**src/rtl/decode_pkg.sv**
```systemverilog
// Shared definitions for the decode queue: entry layout, default lane counts
// and the mask helpers used for lane compaction and prefix accept.
package decode_pkg;

  localparam int DECODE_DATA_WIDTH = 126;

  localparam int DEF_ENQ_W = 2;
  localparam int DEF_DEQ_W = 2;
  localparam int DEF_DEPTH = 8;

  // Field offsets inside one decoded entry, LSB first.
  localparam int PC_LSB         = 0;
  localparam int PC_W           = 32;
  localparam int INST_LSB       = 32;
  localparam int INST_W         = 32;
  localparam int INST_VALID_BIT = 64;
  localparam int ALUOP_LSB      = 65;
  localparam int ALUOP_W        = 8;
  localparam int ALUSEL_LSB     = 73;
  localparam int ALUSEL_W       = 3;
  localparam int IMM_LSB        = 76;
  localparam int IMM_W          = 32;
  localparam int REG1_READ_BIT  = 108;
  localparam int REG1_ADDR_LSB  = 109;
  localparam int REG2_READ_BIT  = 114;
  localparam int REG2_ADDR_LSB  = 115;
  localparam int WREG_BIT       = 120;
  localparam int WD_LSB         = 121;
  localparam int REG_ADDR_W     = 5;

  function automatic int popcount(input logic [31:0] v);
    int n;
    n = 0;
    for (int i = 0; i < 32; i++) n += int'(v[i]);
    return n;
  endfunction

  // Number of consecutive ones starting at bit 0, looking at the low w bits.
  function automatic int lead_ones(input logic [31:0] v, input int w);
    int n;
    bit run;
    n = 0;
    run = 1'b1;
    for (int i = 0; i < 32; i++) begin
      if (run && (i < w) && v[i]) n++;
      else run = 1'b0;
    end
    return n;
  endfunction

endpackage

```
**src/rtl/decode_queue_ram.sv**
```systemverilog
// Entry storage for decode_queue: DEPTH x DATA_W register array with ENQ_W
// write ports and DEQ_W asynchronous read ports. Contents are not reset.
module decode_queue_ram
  import decode_pkg::*;
#(
  parameter int DATA_W = DECODE_DATA_WIDTH,
  parameter int DEPTH  = DEF_DEPTH,
  parameter int ENQ_W  = DEF_ENQ_W,
  parameter int DEQ_W  = DEF_DEQ_W,
  parameter int AW     = $clog2(DEPTH)
) (
  input  logic                           clk,
  input  logic [ENQ_W-1:0]               wr_en,
  input  logic [ENQ_W-1:0][AW-1:0]       wr_addr,
  input  logic [ENQ_W-1:0][DATA_W-1:0]   wr_data,
  input  logic [DEQ_W-1:0][AW-1:0]       rd_addr,
  output logic [DEQ_W-1:0][DATA_W-1:0]   rd_data
);

  logic [DATA_W-1:0] mem [DEPTH];

  // Write addresses of enabled lanes are always distinct.
  always_ff @(posedge clk) begin
    for (int i = 0; i < ENQ_W; i++) begin
      if (wr_en[i]) mem[wr_addr[i]] <= wr_data[i];
    end
  end

  always_comb begin
    for (int i = 0; i < DEQ_W; i++) rd_data[i] = mem[rd_addr[i]];
  end

endmodule

```
**src/rtl/decode_queue.sv**
```systemverilog
// Multi-lane decode-to-dispatch queue with sparse-mask compaction, prefix
// dequeue, flush and registered enqueue credit. Optional same-cycle bypass
// when empty is enabled by defining DECODE_QUEUE_BYPASS_EN.
module decode_queue
  import decode_pkg::*;
#(
  parameter int DATA_W = DECODE_DATA_WIDTH,
  parameter int DEPTH  = DEF_DEPTH,
  parameter int ENQ_W  = DEF_ENQ_W,
  parameter int DEQ_W  = DEF_DEQ_W
) (
  input  logic                           clk,
  input  logic                           rst,
  input  logic                           flush,
  input  logic [ENQ_W-1:0]               enq_valid,
  input  logic [ENQ_W-1:0][DATA_W-1:0]   enq_data,
  output logic                           get_data_req,
  output logic [DEQ_W-1:0]               deq_valid,
  output logic [DEQ_W-1:0][DATA_W-1:0]   deq_data,
  input  logic [DEQ_W-1:0]               deq_accept,
  output logic [$clog2(DEPTH):0]         count,
  output logic                           full,
  output logic                           empty
);

  localparam int AW = $clog2(DEPTH);
  localparam int CW = AW + 1;

  // Handshake: an enqueue lane transfers when enq_valid[i] is high in a cycle
  // where get_data_req (registered credit) is high; a dequeue lane transfers
  // when deq_valid[i] and deq_accept[i] are both high and every lower lane
  // also transfers. Flush discards both sides of that cycle.

  logic [AW-1:0]                 wr_ptr, rd_ptr;
  logic [CW-1:0]                 count_q, count_next;
  logic                          req_q;
  logic [ENQ_W-1:0]              enq_take;
  logic [CW-1:0]                 n_enq, n_deq, n_skip;
  logic                          bypass;
  logic [ENQ_W-1:0]              wr_en;
  logic [ENQ_W-1:0][AW-1:0]      wr_addr;
  logic [DEQ_W-1:0][AW-1:0]      rd_addr;
  logic [DEQ_W-1:0][DATA_W-1:0]  ram_data;
  logic [DEQ_W-1:0][DATA_W-1:0]  byp_data;

  decode_queue_ram #(
    .DATA_W (DATA_W),
    .DEPTH  (DEPTH),
    .ENQ_W  (ENQ_W),
    .DEQ_W  (DEQ_W),
    .AW     (AW)
  ) u_ram (
    .clk     (clk),
    .wr_en   (wr_en),
    .wr_addr (wr_addr),
    .wr_data (enq_data),
    .rd_addr (rd_addr),
    .rd_data (ram_data)
  );

  always_comb begin
    int slot;
    enq_take = enq_valid & {ENQ_W{req_q}};
    n_enq    = CW'(popcount(32'(enq_take)));
`ifdef DECODE_QUEUE_BYPASS_EN
    bypass   = req_q && (count_q == '0);
`else
    bypass   = 1'b0;
`endif

    // Compacted enqueue lanes, oldest first, as seen by the bypass path.
    slot = 0;
    for (int k = 0; k < DEQ_W; k++) byp_data[k] = '0;
    for (int i = 0; i < ENQ_W; i++) begin
      for (int k = 0; k < DEQ_W; k++) begin
        if (enq_take[i] && (slot == k)) byp_data[k] = enq_data[i];
      end
      slot += int'(enq_take[i]);
    end

    for (int i = 0; i < DEQ_W; i++) begin
      rd_addr[i]   = rd_ptr + AW'(i);
      deq_valid[i] = bypass ? (n_enq > CW'(i)) : (count_q > CW'(i));
      deq_data[i]  = bypass ? byp_data[i] : ram_data[i];
    end

    n_deq  = CW'(lead_ones(32'(deq_accept & deq_valid), DEQ_W));
    // Entries taken straight off the bypass never land in storage.
    n_skip = bypass ? n_deq : '0;

    slot = 0;
    for (int i = 0; i < ENQ_W; i++) begin
      wr_en[i]   = enq_take[i] && !flush && (slot >= int'(n_skip));
      wr_addr[i] = wr_ptr + AW'(slot) - AW'(n_skip);
      slot += int'(enq_take[i]);
    end

    count_next = count_q + n_enq - n_deq;
  end

  always_ff @(posedge clk or negedge rst) begin
    if (!rst) begin
      wr_ptr  <= '0;
      rd_ptr  <= '0;
      count_q <= '0;
      req_q   <= 1'b1;
    end else if (flush) begin
      wr_ptr  <= '0;
      rd_ptr  <= '0;
      count_q <= '0;
      req_q   <= 1'b1;
    end else begin
      wr_ptr  <= wr_ptr + AW'(n_enq - n_skip);
      rd_ptr  <= rd_ptr + (bypass ? '0 : AW'(n_deq));
      count_q <= count_next;
      req_q   <= (count_next <= CW'(DEPTH - ENQ_W));
    end
  end

  assign count        = count_q;
  assign get_data_req = req_q;
  assign full         = (count_q == CW'(DEPTH));
  assign empty        = (count_q == '0);

endmodule
```
**config.mk**
```make
export PLATFORM = asap7
export DESIGN_NAME = decode_queue
export DESIGN_NICKNAME = d
export VERILOG_FILES = /design/src/rtl/decode_pkg.sv /design/src/rtl/decode_queue_ram.sv /design/src/rtl/decode_queue.sv
export SDC_FILE = /design/constraint.sdc
export NUM_CORES = 2
export LEC_CHECK = 0
export ABC_AREA = 0
export ABC_CLOCK_PERIOD_IN_PS = 978
export BUFFER_PORTS_ARGS = -buffer_cell BUFx2_ASAP7_75t_R
export CAP_MARGIN = 0
export CORE_ASPECT_RATIO = 1.4
export CORE_MARGIN = 0.5
export CORE_UTILIZATION = 40
export CORNER = TC
export CTS_CLUSTER_SIZE = 14
export DETAILED_ROUTE_END_ITERATION = 10
export PLACE_DENSITY = 0.61
export SYNTH_ARGS = -nofsm -noshare
export SYNTH_HDL_FRONTEND = slang
export SYNTH_SLANG_ARGS = --single-unit
```
**constraint.sdc**
```tcl
# times in ps, capacitances in fF
create_clock -name clk -period 978 [get_ports clk]
set_clock_uncertainty 20 [all_clocks]
set_input_delay 293.4 -clock clk [delete_from_list [all_inputs] [get_ports clk]]
set_output_delay 293.4 -clock clk [all_outputs]
set_load 2 [all_outputs]
```
==> impl_metrics.tcl <==
set metrics [dict create \
    hold_violations 0 \
    syn_area_um2 885.5 \
    numPortBuffers 519 \
    syn_inst 7458 \
    area_growth_pct 5.815 \
    die-area_um2 2310 \
    leakagePower_uw 0.8470 \
    worstSetupPathType "reg2out" \
    ys.flop_type "DFFHQNx1" \
    p_per_area_nw_per_um2 8255 \
    dp.cells 7833 \
    synth-seq-cells 1019 \
    cp_data_arrival_time_ps 659 \
    num_io_pins 520 \
    firstDrtPassIters 5 \
    die_w_um 40.77 \
    grt_pass1_vias 67030 \
    coreArea_um2 2208 \
    start_util 0.4011 \
    grt_first_pass_wirelength_um 42900 \
    vias_per_cell 9.892 \
    clkTransAtPathRegs_ps 13 \
    ant_nets 0 \
    gp_congestion 0.5713 \
    layout_worst_path_cycle_share 0.9946 \
    ys_seq_area_frac 0.3366 \
    finalMaxSlewViolations 96 \
    clock_path_buffers 3 \
    ys_async_sr_fraction 0.01079 \
    grt_overflow 0 \
    drtIter0Drc 2883 \
    finalSetupViolCount 0 \
    routed_wl_um 30980 \
    ys_warn_count 1 \
    cp-end-kind "output pin" \
    fill_cells 11032 \
    wl_per_cell_um 3.901 \
    ctsHtreeMaxLevel 3 \
    placement_rows 206 \
    crit_fanout 57 \
    ys_top_cells_by_area "DFFHQNx1 33%, AO21x1 14%, AO32x1 8.3%" \
    peakVddDrop_v 0.002642 \
    grt_max_degree 193 \
    fin_nets 7676 \
    worst-slew-pin-transition_ps 405.7 \
    status "complete, but fails checks" \
    fmax_mhz 1028 \
    drive_gt1_frac 0.2416 \
    cpPeakStageDelay_ps 72 \
    synth_cell_types 44 \
    worst_setup_path_start_kind "flip-flop" \
    multi_input_area_um2 487.6 \
    clockRootBuffer "BUFx16f" \
    critPathRequiredTime_ps 665 \
    final_cells 7941 \
    maxCapViolations 0 \
    vias 78553 \
    cpMaxStageDelayCell "DFFASRHQNx1" \
    post-route-drc-count 0 \
    cts_tree "built" \
    relSlewSlack -0.2679 \
    fin_util 0.4245 \
    clock_latency_ps 102 \
    hpwl_um 16310 \
    insertedDiodeCount 0 \
    crit_chain "BUFx3 -> INVx4 -> NAND2x1 -> BUFx10 -> BUFx24 -> OAI22x1 -> AO221x1 -> BUFx2" \
    synth_top_cell_by_area "DFFHQNx1" \
    rsz0062_at_grt "no" \
    finalPower_uw 7735 \
    violations "max-slew violations" \
    synth_top_area_frac 0.3319 \
    hp-class "reg2reg" \
    fin_tns_setup_ps 0 \
    numClockSinks 1019 \
    regArea_um2 298.1 \
    synth_most_common_cell "AO21x1" \
    grt_usage 0.1525 \
    die_h_um 56.67 \
    avgSynthCellArea_um2 0.1187 \
    synthTopCellsByCount "1384 x AO21x1, 1008 x DFFHQNx1, 920 x INVx1" \
    period_needed_ps 972.7 \
    cts_buffers 82 \
]
-- registers in the layout, indices dropped and copies added (netlist names) --
| name | cells |
|---|---|
| rd_ptr | 3 |
| u_ram.mem | 1008 |
| wr_ptr | 3 |
| get_data_req | 1 |
| count | 4 |
-- per-layer routing --
layer  routed length, um  up-vias  track usage  part of all wire
M1                     -    26948            -                 -
M2                 10090    42880       0.3391              0.33
M4                  4386      932      0.03988              0.14
M3                 15150     7767       0.3194              0.49
M6                     9        6            0           0.00029
M5                  1335       20      0.04233             0.043
M7                     9        -            0           0.00029
-- cell families (layout without fill, tap and decap cells) --
kind of cell             after synthesis  after routing  share of synthesized area
AO/OA/AOI/OAI                       3442           3442                     0.4208
buffers and inverters               1707           1664                     0.1127
AND/OR/NAND/NOR                     1274           1274                     0.1271
flip-flops                          1019           1019                     0.3366
XOR/XNOR                              13             13                   0.002354
adder cells (fa/ha/maj)                2              2                  0.0004610
other                                  1             11                 0.00004939
-- critical path, delay by kind of cell (launching register included) --
family | cells | cell delay [ps]
buffers and inverters | 5 | 184
flip-flops | 1 | 72
AO/OA/AOI/OAI | 2 | 84
AND/OR/NAND/NOR | 1 | 62
-- placed cells by master (no fill, tap or decap), drive strengths merged, types with 11 or more instances in the layout --
cell type | netlist | final
AO21 | 1394 | 1394
OA211 | 494 | 494
NAND2 | 499 | 499
INV | 923 | 924
AND3 | 123 | 123
OR3 | 129 | 129
NOR2 | 259 | 259
AO32 | 630 | 630
DFFHQN | 1008 | 1008
AND2 | 241 | 241
AO221 | 241 | 241
TIEHI | 1 | 11
OAI22 | 116 | 116
AO22 | 272 | 272
BUF | 784 | 740
DFFASRHQN | 11 | 11
OA21 | 274 | 274
-- worst paths after layout --
kind,cells past startpoint,from,slack [ps],endpoint
min in group asynchronous,1,rst,171,count[2]
hold / removal,2,u_ram.mem[5][124],46,u_ram.mem[5][124]
setup reg to reg,5,wr_ptr[0],443,u_ram.mem[6][90]
setup / recovery,8,rd_ptr[1],5,deq_data[148]
hold reg to reg,2,u_ram.mem[5][124],46,u_ram.mem[5][124]
max in group asynchronous,1,rst,722,get_data_req
-- repair_timing --
action,4_1_cts,5_1_grt
hold buffers,0,0
resized for setup,0,1
setup endpoints to repair,0,31
setup buffers,0,5
-- cell type report --
type / instances / share of cell area
flip-flops and latches: 1019 / 0.3181
well taps: 516 / 0.01606
tie cells: 11 / 0.0005135
inverters: 923 / 0.04330
clock inverters: 1 / 0.0001556
repair buffers: 647 / 0.06031
multi-input cells: 4731 / 0.5204
clock buffers: 93 / 0.04109
-- metrics by stage --
stage          hold slack (ps)  setup slack, ps  instance area, um^2
6_report                 45.96            5.289                937.0
5_1_grt                  48.54            10.84                937.0
4_1_cts                  46.01            35.50                933.0
3_5_place_dp             45.34            165.1                894.4
3_3_place_gp             45.75            150.8                893.9
2_1_floorplan            44.00            365.0                886.0
-- power breakdown --
group	switching [uW]	total [uW]	internal, uW
Combinational	1870	3710	1840
Clock	487	1380	893
Sequential	372	2640	2270
(Power assumes the default switching activity.)
